$ cat src/rtl/multicycle_controller_if.sv
// Control bundle between the multicycle controller (master) and its datapath (slave).
// The instruction fields and status flags flow in; the sequenced control strobes flow out.
interface multicycle_controller_if #(
  parameter int OPW    = 3,
  parameter int FUNCTW = 4
);
  logic [OPW-1:0]    op;
  logic [FUNCTW-1:0] funct;
  logic              zero;
  logic              mem_ready;

  logic              memread;
  logic              memwrite;
  logic              iord;
  logic              irwrite;
  logic              regdst;
  logic              memtoreg;
  logic              regwrite;
  logic              alusrca;
  logic [1:0]        alusrcb;
  logic [FUNCTW-1:0] alucontrol;
  logic [1:0]        pcsrc;
  logic              pcen;
  logic              illegal;
  logic [3:0]        state;

  modport master (
    input  op, funct, zero, mem_ready,
    output memread, memwrite, iord, irwrite, regdst, memtoreg, regwrite,
           alusrca, alusrcb, alucontrol, pcsrc, pcen, illegal, state
  );

  modport slave (
    output op, funct, zero, mem_ready,
    input  memread, memwrite, iord, irwrite, regdst, memtoreg, regwrite,
           alusrca, alusrcb, alucontrol, pcsrc, pcen, illegal, state
  );
endinterface

$ cat src/rtl/multicycle_controller.sv
// Moore FSM sequencing fetch/decode/execute/memory/writeback for the 16-bit multicycle core.
// Only the FETCH strobes (on mem_ready) and the branch PC enable (on zero) are Mealy.
module multicycle_controller #(
  parameter int                OPW     = 3,
  parameter int                FUNCTW  = 4,
  parameter logic [FUNCTW-1:0] ALU_ADD = 4'b0000,
  parameter logic [FUNCTW-1:0] ALU_SUB = 4'b0001
) (
  input  logic                    clk,
  input  logic                    rst_n,
  multicycle_controller_if.master bus
);

  typedef enum logic [3:0] {
    FETCH  = 4'd0,
    DECODE = 4'd1,
    MEMADR = 4'd2,
    MEMRD  = 4'd3,
    MEMWB  = 4'd4,
    MEMWR  = 4'd5,
    EXEC   = 4'd6,
    ALUWB  = 4'd7,
    BRANCH = 4'd8,
    ADDIEX = 4'd9,
    ADDIWB = 4'd10,
    JUMP   = 4'd11,
    TRAP   = 4'd12
  } state_t;

  localparam logic [OPW-1:0] OP_RTYPE = OPW'(0);
  localparam logic [OPW-1:0] OP_LW    = OPW'(1);
  localparam logic [OPW-1:0] OP_SW    = OPW'(2);
  localparam logic [OPW-1:0] OP_BEQ   = OPW'(3);
  localparam logic [OPW-1:0] OP_ADDI  = OPW'(4);
  localparam logic [OPW-1:0] OP_J     = OPW'(5);
  localparam logic [OPW-1:0] OP_BNE   = OPW'(6);

  state_t state_reg;
  state_t state_next;
  logic   illegal_reg;

  logic              memread;
  logic              memwrite;
  logic              iord;
  logic              irwrite;
  logic              regdst;
  logic              memtoreg;
  logic              regwrite;
  logic              alusrca;
  logic [1:0]        alusrcb;
  logic [FUNCTW-1:0] alucontrol;
  logic [1:0]        pcsrc;
  logic              pcen;

  always_ff @(posedge clk or negedge rst_n) begin
    if (!rst_n) begin
      state_reg   <= FETCH;
      illegal_reg <= 1'b0;
    end else begin
      state_reg <= state_next;
      if (state_next == TRAP) begin
        illegal_reg <= 1'b1;
      end
    end
  end

  always_comb begin
    state_next = state_reg;
    memread    = 1'b0;
    memwrite   = 1'b0;
    iord       = 1'b0;
    irwrite    = 1'b0;
    regdst     = 1'b0;
    memtoreg   = 1'b0;
    regwrite   = 1'b0;
    alusrca    = 1'b0;
    alusrcb    = 2'b00;
    alucontrol = ALU_ADD;
    pcsrc      = 2'b00;
    pcen       = 1'b0;

    case (state_reg)
      FETCH: begin
        memread = 1'b1;
        alusrcb = 2'b01;
        // Gated by rst_n so no write strobe can escape while reset is held.
        irwrite = bus.mem_ready & rst_n;
        pcen    = bus.mem_ready & rst_n;
        if (bus.mem_ready) begin
          state_next = DECODE;
        end
      end

      DECODE: begin
        alusrcb = 2'b11;
        case (bus.op)
          OP_RTYPE:      state_next = EXEC;
          OP_LW, OP_SW:  state_next = MEMADR;
          OP_BEQ, OP_BNE: state_next = BRANCH;
          OP_ADDI:       state_next = ADDIEX;
          OP_J:          state_next = JUMP;
          default:       state_next = TRAP;
        endcase
      end

      MEMADR: begin
        alusrca    = 1'b1;
        alusrcb    = 2'b10;
        state_next = (bus.op == OP_LW) ? MEMRD : MEMWR;
      end

      MEMRD: begin
        memread = 1'b1;
        iord    = 1'b1;
        if (bus.mem_ready) begin
          state_next = MEMWB;
        end
      end

      MEMWB: begin
        regwrite   = 1'b1;
        memtoreg   = 1'b1;
        state_next = FETCH;
      end

      MEMWR: begin
        memwrite = 1'b1;
        iord     = 1'b1;
        if (bus.mem_ready) begin
          state_next = FETCH;
        end
      end

      EXEC: begin
        alusrca    = 1'b1;
        alucontrol = bus.funct;
        state_next = ALUWB;
      end

      ALUWB: begin
        regwrite   = 1'b1;
        regdst     = 1'b1;
        state_next = FETCH;
      end

      BRANCH: begin
        alusrca    = 1'b1;
        alucontrol = ALU_SUB;
        pcsrc      = 2'b01;
        pcen       = (bus.op == OP_BNE) ? ~bus.zero : bus.zero;
        state_next = FETCH;
      end

      ADDIEX: begin
        alusrca    = 1'b1;
        alusrcb    = 2'b10;
        state_next = ADDIWB;
      end

      ADDIWB: begin
        regwrite   = 1'b1;
        state_next = FETCH;
      end

      JUMP: begin
        pcsrc      = 2'b10;
        pcen       = 1'b1;
        state_next = FETCH;
      end

      TRAP: begin
        state_next = TRAP;
      end

      default: begin
        state_next = FETCH;
      end
    endcase
  end

  assign bus.memread    = memread;
  assign bus.memwrite   = memwrite;
  assign bus.iord       = iord;
  assign bus.irwrite    = irwrite;
  assign bus.regdst     = regdst;
  assign bus.memtoreg   = memtoreg;
  assign bus.regwrite   = regwrite;
  assign bus.alusrca    = alusrca;
  assign bus.alusrcb    = alusrcb;
  assign bus.alucontrol = alucontrol;
  assign bus.pcsrc      = pcsrc;
  assign bus.pcen       = pcen;
  assign bus.illegal    = illegal_reg;
  assign bus.state      = state_reg;

  // The single memory port and the architectural write strobes must never collide.
  a_mem_excl : assert property (@(posedge clk) disable iff (!rst_n)
    !(memread && memwrite));
  a_write_excl : assert property (@(posedge clk) disable iff (!rst_n)
    $onehot0({regwrite, pcen, memwrite}));

endmodule

$ cat src/flat_wrapper.sv
// flat-port wrapper written by rule: the top's interface ports become plain ports
module multicycle_controller_flat 
#(
  parameter int                OPW     = 3,
  parameter int                FUNCTW  = 4,
  parameter logic [FUNCTW-1:0] ALU_ADD = 4'b0000,
  parameter logic [FUNCTW-1:0] ALU_SUB = 4'b0001
)
  (clk, rst_n, bus_op, bus_funct, bus_zero, bus_mem_ready, bus_memread, bus_memwrite, bus_iord, bus_irwrite, bus_regdst, bus_memtoreg, bus_regwrite, bus_alusrca, bus_alusrcb, bus_alucontrol, bus_pcsrc, bus_pcen, bus_illegal, bus_state);
  multicycle_controller_if #(.OPW(OPW), .FUNCTW(FUNCTW)) bus_i ();
  input  logic clk;
  input  logic rst_n;
  input wire logic [$bits(bus_i.op)-1:0] bus_op;
  input wire logic [$bits(bus_i.funct)-1:0] bus_funct;
  input wire logic [$bits(bus_i.zero)-1:0] bus_zero;
  input wire logic [$bits(bus_i.mem_ready)-1:0] bus_mem_ready;
  output wire logic [$bits(bus_i.memread)-1:0] bus_memread;
  output wire logic [$bits(bus_i.memwrite)-1:0] bus_memwrite;
  output wire logic [$bits(bus_i.iord)-1:0] bus_iord;
  output wire logic [$bits(bus_i.irwrite)-1:0] bus_irwrite;
  output wire logic [$bits(bus_i.regdst)-1:0] bus_regdst;
  output wire logic [$bits(bus_i.memtoreg)-1:0] bus_memtoreg;
  output wire logic [$bits(bus_i.regwrite)-1:0] bus_regwrite;
  output wire logic [$bits(bus_i.alusrca)-1:0] bus_alusrca;
  output wire logic [$bits(bus_i.alusrcb)-1:0] bus_alusrcb;
  output wire logic [$bits(bus_i.alucontrol)-1:0] bus_alucontrol;
  output wire logic [$bits(bus_i.pcsrc)-1:0] bus_pcsrc;
  output wire logic [$bits(bus_i.pcen)-1:0] bus_pcen;
  output wire logic [$bits(bus_i.illegal)-1:0] bus_illegal;
  output wire logic [$bits(bus_i.state)-1:0] bus_state;
  assign bus_i.op = bus_op;
  assign bus_i.funct = bus_funct;
  assign bus_i.zero = bus_zero;
  assign bus_i.mem_ready = bus_mem_ready;
  assign bus_memread = bus_i.memread;
  assign bus_memwrite = bus_i.memwrite;
  assign bus_iord = bus_i.iord;
  assign bus_irwrite = bus_i.irwrite;
  assign bus_regdst = bus_i.regdst;
  assign bus_memtoreg = bus_i.memtoreg;
  assign bus_regwrite = bus_i.regwrite;
  assign bus_alusrca = bus_i.alusrca;
  assign bus_alusrcb = bus_i.alusrcb;
  assign bus_alucontrol = bus_i.alucontrol;
  assign bus_pcsrc = bus_i.pcsrc;
  assign bus_pcen = bus_i.pcen;
  assign bus_illegal = bus_i.illegal;
  assign bus_state = bus_i.state;
  multicycle_controller #(.OPW(OPW), .FUNCTW(FUNCTW), .ALU_ADD(ALU_ADD), .ALU_SUB(ALU_SUB)) u_core (.clk(clk), .rst_n(rst_n), .bus(bus_i));
endmodule
$ cat config.mk
export PLATFORM = ihp-sg13g2
export DESIGN_NAME = multicycle_controller_flat
export DESIGN_NICKNAME = d
export VERILOG_FILES = /design/src/rtl/multicycle_controller_if.sv /design/src/rtl/multicycle_controller.sv /design/src/flat_wrapper.sv
export SDC_FILE = /design/constraint.sdc
export NUM_CORES = 1
export LEC_CHECK = 0
export BUFFER_PORTS_ARGS = -buffer_cell sg13g2_buf_2
export CORE_AREA = 18 18 81 84
export CTS_CLUSTER_SIZE = 4
export DETAILED_ROUTE_END_ITERATION = 10
export DIE_AREA = 0 0 99 102
export PLACE_DENSITY = 0.43
export SYNTH_ARGS = -nofsm -noshare
export SYNTH_HDL_FRONTEND = slang
export SYNTH_SLANG_ARGS = --single-unit
$ cat constraint.sdc
create_clock -name clk -period 1.8 [get_ports clk]
set_input_delay 0.18 -clock clk [delete_from_list [all_inputs] [get_ports clk]]
set_output_delay 0.18 -clock clk [all_outputs]
set_load 0.05 [all_outputs]
# After elaboration in Yosys (flattened, before gate mapping)
# Cells that the tools add are included.
totals:
  reg_bits: 5
  inputBits: 11
  elab_cells: 51
classes:
  n_eq_ne: 19
  n_mux: 19
  n_bitwise: 2
  reduce_logical: 9
op_table:
  columns: ["op", "count"]
  rows:
  - ["$pmux W4 S8", 1]
  - ["$eq A4 B4 Y1 const B", 6]
  - ["$pmux W4 S5", 1]
  - ["$eq A4 B3 Y1 const B", 4]
  - ["$mux W4", 3]
  - ["$reduce_or A2 Y1", 5]
  - ["$eq A3 B3 Y1 const B", 3]
  - ["$mux W1", 9]
  - ["$eq A4 B2 Y1 const B", 2]
  - ["$pmux W4 S2", 1]
  - ["$eq A3 B2 Y1 const B", 2]
  - ["$pmux W2 S3", 1]
  - ["$eq A4 B1 Y1 const B", 1]
  - ["$logic_not A4 Y1", 1]
  - ["$pmux W2 S2", 1]
  - ["$reduce_or A4 Y1", 1]
  - ["$eq A3 B1 Y1 const B", 1]
  - ["$logic_not A3 Y1", 1]
  - ["$mux W3", 1]
  - ["$pmux W1 S3", 1]
  - ["$reduce_or A3 Y1", 1]
  - ["$and A1 B1 Y1", 1]
  - ["$not A1 Y1", 1]

# Logic depth before layout (Yosys ltp)
# Gate-level depths: netlist of the first run.
logic_depth:
  depth_word: 5
  mapped_depth: 6
  ltp_nobuf: 5

# Least setup slack after synthesis of the first run
# Ideal clock, no wire load.
synth_path:
  path_kind: "register -> output"
  from: "register u_core.state_reg[3] (netlist: u_core.bus.state[3])"
  to: "output bus_pcen"
  arrival_time_ns: 1.488
  required_time_ns: 1.620
  path_slack_ns: 0.132
  stages_incl_launch_ff: 5
  path_cell_list: "dfrbpq_1 nand2b_1 nor3_1 and2_1 or3_1"
synth_between:
  elab_chain_len: 2
synth_rtl:
  columns: ["item", "line_no", "source"]
  rows:
  - ["start, declared", "multicycle_controller.sv:38", "state_t state_reg;"]
  - ["start signal, assigned", "multicycle_controller.sv:60", "state_reg <= state_next;"]
  - ["$eq A4 B4 Y1 or $logic_not A4 Y1 (tied branches)", "multicycle_controller.sv:82", "case (state_reg)"]
  - ["$pmux W1 S3 (*)", "multicycle_controller.sv:82", null]
  - ["end, declared", "flat_wrapper.sv:28", "output wire logic [$bits(bus_i.pcen)-1:0] bus_pcen;"]
# Mark *: on every way between the ends. The rest lies on a longest branch, timed or not.

# Worst setup path after layout of the first run
layout_path:
  from: "register u_core.state_reg[2] (netlist: u_core.bus.state[2])"
  to: "output bus_iord"
layout_between:
  elab_chain_len: 3
layout_rtl:
  columns: ["item", "line_no", "source"]
  rows:
  - ["$eq A4 B2 Y1 or $eq A4 B3 Y1 (tied branches)", "multicycle_controller.sv:82", null]
  - ["$reduce_or A2 Y1 (no line) (*)", null, null]
  - ["$mux W1 (*)", "multicycle_controller.sv:82", null]
  - ["end, declared", "flat_wrapper.sv:19", "output wire logic [$bits(bus_i.iord)-1:0] bus_iord;"]
# Marks and branches as above.

==> summary.md, run 1 <==
| Metric | Value |
|---|---|
| Status | `complete, no violations` |
| Die height | `102 µm` |
| Most frequent CP cell | `buf_1` |
| Largest net degree at the start of global routing | `9` |
| R2r setup slk | `720 ps` |
| Reg2reg path depth | `6` |
| Maximum operating frequency | `0.796 GHz` |
| Yosys Warn Count | `1` |
| Data arrival, critical path | `1080 ps` |
| Slew Viols, Final | `0` |
| Final WL | `2.57 mm` |
| TritonCTS sink count | `5` |
| Core area | `4010 µm²` |
| IO Port Bufs | `32` |
| Synthesized Nets | `87` |
| RSZ-0062 raised after global routing | `no` |
| Max FFs per register | `4` |
| ANT cells | `0` |
| Root Buffer | `buf_2` |
| CP max-delay cell | `dfrbpq_1` |
| # setup viols final | `0` |
| Sequence of cells on the critical path | `buf_1 -> buf_1 -> xnor2_1 -> nor3_1 -> buf_2` |
| Top FF cell, synth | `dfrbpq_1` |
| Complex-gate fraction of the synthesized area | `18.1%` |
| Max-fanout violation count | `0` |
| Count leader, synth | `o21ai_1` |
| Power per cell area | `833 nW/µm²` |
| Metal2 WL | `1.56 mm` |
| Fill count | `292` |
| Yosys cell types | `25` |
| Clock Latency Late Sink | `140 ps` |
| Area share of the largest cell type after synthesis | `25.7%` |
| Worst Hold Class | `input port to async pin` |
| Multi-input gate area | `633 µm²` |
| Simple-gate share of the synthesized area | `45.2%` |
| Gr usage total | `3.68%` |
| TritonCTS Buffers | `3` |
| Multiplexer share of the synthesized area | `0%` |
| Drt first-iter violations | `35` |
| Row cnt | `17` |
| Die width | `99 µm` |
| Clock-pin slew on the worst setup and hold paths | `30 ps` |
| Global route total overflow | `0` |
| Syn Area/Cell | `12.6 µm²` |
| Hold_ws | `257 ps` |
| Die Footprint | `10100 µm²` |
| Sequential element share of the synthesized area | `25.7%` |
| Mapped Cells | `76` |
| Post-Syn Area | `954 µm²` |
| Initial antenna violation count | `0` |
| TritonCTS clock tree | `built` |
| Peak VDD IR | `5360 µV` |
| Rel. slew slack | `92.4%` |
| Worst-margin pin slew | `190 ps` |
| Main combinational cell family by area after synthesis | `simple AND/OR/NAND/NOR gates` |
| Routed wire per std cell | `22.3 µm` |
| Drt first pass iters | `4` |
| Area leader, netlist | `dfrbpq_1` |
| H-tree depth | `1` |
| ANT nets after route | `0` |
| Crit end category | `output port` |
| R2r startpoint | `u_core.bus.state[3]` |
| Final TNS setup | `0 ps` |
| Synth-to-layout area growth | `31.7%` |
| Final net count | `127` |
| Hold_buf cts | `0` |
| Initial core utilization | `23.8%` |
| Most area-consuming cells after synthesis | `dfrbpq_1 (26%), o21ai_1 (9.5%), nor2_1 (6.8%), nor3_1 (5.7%), a21oi_1 (4.8%)` |
| DP Wirelength | `2.20 mm` |
| Worst Path Max Fanout | `7` |
| Max Used Layer | `Metal4` |
| Vias in the first global route | `645` |
| Top post-synthesis cells by count | `o21ai_1 (10), nor2_1 (9), nand2_1 (6), nor3_1 (6)` |
| Clock buffer depth | `2` |
| Tcrit/Tclk final | `69.8%` |
| Post-synthesis xor/xnor area fraction | `3.04%` |
| Sequential standard cell area | `245 µm²` |
| Vias per cell | `5.31` |
| Routability cong. | `0.476` |
| Worst Path Required | `1620 ps` |
| CP peak stage delay | `220 ps` |
| Well tap count | `0` |
| Max-cap violations | `0` |
| Yosys reg bits | `5` |
| Clock Skew | `0.164 ps` |
| CP Class | `flop to output port` |
| Reg2reg end | `u_core.bus.illegal` |
| First-pass GRT wire length | `4.02 mm` |
| Vias | `611` |
| Metal3 routed WL | `970 µm` |
| Cts repair resizes | `0` |
| Metal4 routed WL | `38 µm` |
| Period minus WS final | `1260 ps` |
| Share of cells above drive strength 1 | `33.9%` |
| Final Hold Violating Endpoints | `0` |
| Worst Setup Start Kind | `flop` |
| Post-CTS Setup Bufs | `0` |
| I/O pin count | `33` |
| LEAKAGE | `174 nW` |
| DR DRC count | `0` |
-- metrics by stage --
| stage | setup WS, ps | total power [mW] | util, % | std cells | area [µm²] |
|---|---|---|---|---|---|
| floorplan | 132 | 0.832 | - | 76 | 954 |
| CTS | 522 | 1.06 | 31.4 | 115 | 1260 |
| global placement | 654 | 1.01 | 30.5 | 111 | 1220 |
| global route | 444 | 1.12 | 31.4 | 115 | 1260 |
| finish | 543 | 1.05 | 31.4 | 115 | 1260 |
| detailed placement | 690 | 1.00 | 30.5 | 111 | 1220 |
-- per-layer routing --
| layer | global-route usage, % | up-vias |
|---|---|---|
| Metal1 | - | 344 |
| Metal2 | 10.2 | 261 |
| Metal3 | 5.05 | 6 |
| Metal4 | 0 | 0 |
| Metal5 | 0 | - |
-- worst max-delay path by stage --
stage	from	endpoint	slack [ps]	cells after the start
after global routing	u_core.bus.state[2]	bus_iord	440	5
after global placement	u_core.bus.state[2]	bus_iord	650	5
after CTS	u_core.bus.state[2]	bus_iord	520	5
after detailed placement	u_core.bus.state[2]	bus_iord	690	5
final	u_core.bus.state[2]	bus_iord	540	5
after floorplan	u_core.bus.state[3]	bus_pcen	130	4
-- area by class of cell --
cell class	instances	share of cell area [%]
clock buffer	3	2.16
inverter	1	0.433
sequential	5	19.5
clock inverter	1	0.433
timing repair buffer	39	27.1
multi-input combinational	66	50.4
-- critical path, delay by kind of cell (launching register included) --
kind          cells  cell delay, ps
simple gates      1             100
flops             1             220
buf+inv           3             520
xor+xnor          1             100
-- where the power goes --
part	internal (mW)	total (mW)	switching, mW
Clock	0.0343	0.0607	0.0263
Sequential	0.213	0.237	0.0243
Combinational	0.230	0.750	0.520
Total	0.477	1.05	0.570
-- layout by cell type, fill, tap and decap left out --
| cell type | Yosys | final |
|---|---|---|
| o21ai_1 | 10 | 10 |
| nand2_1 | 6 | 6 |
| dfrbpq_1 | 5 | 5 |
| nor2b_1 | 2 | 2 |
| nand2b_2 | 2 | 2 |
| buf_2 | 2 | 35 |
| a21oi_1 | 5 | 5 |
| and3_1 | 2 | 2 |
| nand3_1 | 2 | 2 |
| buf_1 | 1 | 7 |
| or2_1 | 1 | 1 |
| a22oi_1 | 1 | 1 |
| a21o_1 | 2 | 2 |
| inv_1 | 1 | 2 |
| or3_1 | 3 | 3 |
| nor3_1 | 6 | 6 |
| nand2b_1 | 3 | 3 |
| nor2_1 | 9 | 9 |
| nand3b_1 | 1 | 1 |
| xnor2_1 | 2 | 2 |
| nor4_1 | 2 | 2 |
| nor2b_2 | 1 | 1 |
| and2_1 | 5 | 5 |
| or2_2 | 1 | 1 |
-- cells by family (layout without fill, tap and decap cells) --
| family | count (synthesis) | count (layout) |
|---|---|---|
| AO/OA/AOI/OAI | 18 | 18 |
| AND/OR/NAND/NOR | 46 | 46 |
| flip-flops | 5 | 5 |
| XOR/XNOR | 2 | 2 |
| buffers and inverters | 5 | 44 |
(Power assumes the default switching activity.)
==> run 2: changes to the inputs <==
--- a/config.mk
+++ b/config.mk
@@ -5,12 +5,13 @@
 export SDC_FILE = /design/constraint.sdc
 export NUM_CORES = 1
 export LEC_CHECK = 0
+export ABC_AREA = 1
 export BUFFER_PORTS_ARGS = -buffer_cell sg13g2_buf_2
 export CORE_AREA = 18 18 81 84
 export CTS_CLUSTER_SIZE = 4
 export DETAILED_ROUTE_END_ITERATION = 10
 export DIE_AREA = 0 0 99 102
-export PLACE_DENSITY = 0.43
+export PLACE_DENSITY = 0.44
 export SYNTH_ARGS = -nofsm -noshare
 export SYNTH_HDL_FRONTEND = slang
 export SYNTH_SLANG_ARGS = --single-unit
==> constraint.sdc (replaced) <==
create_clock -name clk -period 1.08 [get_ports clk]
set_input_delay 0.108 -clock clk [delete_from_list [all_inputs] [get_ports clk]]
set_output_delay 0.108 -clock clk [all_outputs]
set_load 0.05 [all_outputs]
==> summary.md, run 2 <==
| Metric | Value |
|---|---|
| Status | `complete, no violations` |
| Rel. slew slack | `94.8% (+2.3 points)` |
| Vias per cell | `4.89 (-7.9%)` |
| Post-Syn Area | `916 µm² (-4.0%)` |
| Count leader, synth | `inv_1` |
| Yosys Warn Count | `1 (unchanged)` |
| # setup viols final | `0 (unchanged)` |
| Max-cap violations | `0 (unchanged)` |
| Max FFs per register | `4 (unchanged)` |
| Gr usage total | `3.43% (-0.25 points)` |
| Die Footprint | `10100 µm² (unchanged)` |
| Sequential standard cell area | `252 µm² (+3.0%)` |
| R2r startpoint | `u_core.bus.state[3]` |
| Final Hold Violating Endpoints | `0 (unchanged)` |
| ANT nets after route | `0 (unchanged)` |
| Final net count | `143 (+13%)` |
| First-pass GRT wire length | `3.87 mm (-3.8%)` |
| TritonCTS sink count | `5 (unchanged)` |
| Final WS setup | `73.2 ps (-470 ps)` |
| Drt first pass iters | `4 (unchanged)` |
| Largest net degree at the start of global routing | `8 (-1)` |
| Row cnt | `17 (unchanged)` |
| Reg2reg path depth | `8 (+2)` |
| Data arrival, critical path | `900 ps (-180 ps)` |
| Worst Path Max Fanout | `4 (-3)` |
| Root Buffer | `buf_2` |
| Final std cell area, no fill | `1400 µm² (+11%)` |
| Setup slack at placement | `100 ps (-590 ps)` |
| Peak VDD IR | `6330 µV (+18%)` |
| Initial antenna violation count | `0 (unchanged)` |
| Mapped Cells | `86 (+13%)` |
| Synth-to-layout area growth | `52.3%` |
| DP Wirelength | `2.15 mm (-2.0%)` |
| Initial core utilization | `22.9% (-0.95 points)` |
| Vias | `641 (+4.9%)` |
| Multi-input gate area | `595 µm² (-6.0%)` |
| I/O pin count | `33 (unchanged)` |
| DR DRC count | `0 (unchanged)` |
| Syn Area/Cell | `10.7 µm² (-15%)` |
| Share of cells above drive strength 1 | `48.1% (+14 points)` |
| Slew Viols, Final | `0 (unchanged)` |
| Die height | `102 µm (unchanged)` |
| H-tree depth | `1 (unchanged)` |
| Power per cell area | `1200 nW/µm² (+44%)` |
| Routability cong. | `0.477 (+0.34%)` |
| Worst Hold Class | `input port to async pin` |
| Critical path startpoint | `u_core.bus.state[2]` |
| Metal3 routed WL | `939 µm (-3.2%)` |
| Total Power | `1.67 mW (+59%)` |
| Clock buffer depth | `2 (unchanged)` |
| Crit end category | `output port` |
| TritonCTS Buffers | `3 (unchanged)` |
| Yosys reg bits | `5 (unchanged)` |
| Worst Path Required | `970 ps (-650 ps)` |
| Drt first-iter violations | `40 (+14%)` |
| Reg2reg end | `u_core.bus.illegal` |
| Most frequent cells in the layout | `buf_2 (31), inv_1 (15), nand2_1 (11)` |
| Max-fanout violation count | `0 (unchanged)` |
| TritonCTS clock tree | `built` |
| Fill count | `285 (-2.4%)` |
| ANT cells | `0 (unchanged)` |
| Final TNS setup | `0 ps (unchanged)` |
| Worst-margin pin slew | `131 ps (-58.8 ps)` |
| Final WL | `2.55 mm (-0.51%)` |
| Sequential element share of the synthesized area | `26.7% (+1.1 points)` |
| Most common cell after layout, fill and taps aside | `buf_2` |
| Well tap count | `0 (unchanged)` |
| Core area | `4010 µm² (unchanged)` |
| Top FF cell, synth | `dfrbpq_1` |
| Global route total overflow | `0 (unchanged)` |
| Clock-pin slew on the worst setup and hold paths | `40 ps (about the same)` |
| Die width | `99 µm (unchanged)` |
| Maximum operating frequency | `0.993 GHz` |
| Metal4 routed WL | `27 µm (-29%)` |
| Metal2 WL | `1.58 mm (+1.6%)` |
| LEAKAGE | `170 nW (-2.3%)` |
| Clock Latency Late Sink | `140 ps (about the same)` |
| Yosys cell types | `16 (-36%)` |
| Worst setup path endpoint | `bus_regwrite` |
| Hold_ws | `196 ps (-60.6 ps)` |
| Area share of the largest cell type after synthesis | `26.7% (+1.1 points)` |
| Synthesized Nets | `97 (+11%)` |
| Vias in the first global route | `645 (unchanged)` |
| Clock Skew | `1.04 ps (+0.876 ps)` |
| Tcrit/Tclk final | `93.2%` |
| Period minus WS final | `1010 ps` |
| CP Class | `flop to output port` |
| Most area-consuming cells after synthesis | `dfrbpq_1 (27%), nand2_1 (11%), nand3_1 (9.9%), inv_1 (9.5%), nor2_1 (6.3%)` |
| Area leader, netlist | `dfrbpq_1` |
| IO Port Bufs | `32 (unchanged)` |
| Top post-synthesis cells by count | `inv_1 (16), nand2_1 (14), nand3_1 (10)` |
| Routed wire per std cell | `19.5 µm (-13%)` |
| Placement Cell Area | `1230 µm² (+0.59%)` |
| Worst Setup Start Kind | `flop` |
| R2r setup slk | `130 ps (-590 ps)` |
## run 2: cell count changes after synthesis, sizes merged, moves of 3 or more
cell	delta
nor2	+4
inv	+18
or3	-3
nand4	+3
nor3	-6
buf	-4
nand3	+8
and2	-5
a21oi	-3
o21ai	-7
nand2	+12
## run 2: final cells by class
cell class	instances	share of cell area (%)
multi-input cells	62	42.7
clock buffers	3	1.95
clock inverters	1	0.390
repair buffers	41	28.3
flip-flops and latches	5	18.1
inverters	19	8.58
## run 2: stage by stage
stage,util [%],instances
global route,34.8,131
floorplan,-,86
detailed placement,30.7,118
finish,34.8,131
CTS,31.8,122
global placement,30.7,118
## run 2: worst min-delay path by stage
stage                                to
floorplan            u_core.bus.illegal
global placement     u_core.bus.illegal
detailed placement   u_core.bus.illegal
CTS                  u_core.bus.illegal
global route        u_core.bus.state[0]
finish              u_core.bus.state[1]
## run 2: kinds of logic after synthesis
group	synth area share [%]
compound gates	6.34
buf+inv	12.7
flops	26.7
simple gates	54.3
## run 2: timing repair
item | 4_1_cts | 5_1_grt
endpoints found under the setup margin | 2 | 5
resized for setup | 3 | 10
hold buffers | 0 | 0
setup buffers | 0 | 9
pin swaps | 0 | 5
## run 2: power by group
group | switching (mW) | internal (mW)
Combinational | 0.789 | 0.380
Sequential | 0.0591 | 0.340
Clock | 0.0443 | 0.0572
## run 2: routing by layer
| metal | share of wire [%] | vias up | track usage [%] |
|---|---|---|---|
| Metal5 | 0.16 | - | 0 |
| Metal4 | 1.1 | 2 | 0 |
| Metal3 | 37 | 10 | 4.61 |
| Metal2 | 62 | 269 | 9.64 |
| Metal1 | - | 360 | - |
## run 2: critical path, cell delays in order, from the launching register on
cell and delay (ps):
dfrbpq_2 210, inv_2 50, nor2_2 90, inv_1 80
nor2_2 70, nor2_1 50, o21ai_1 40, buf_2 170
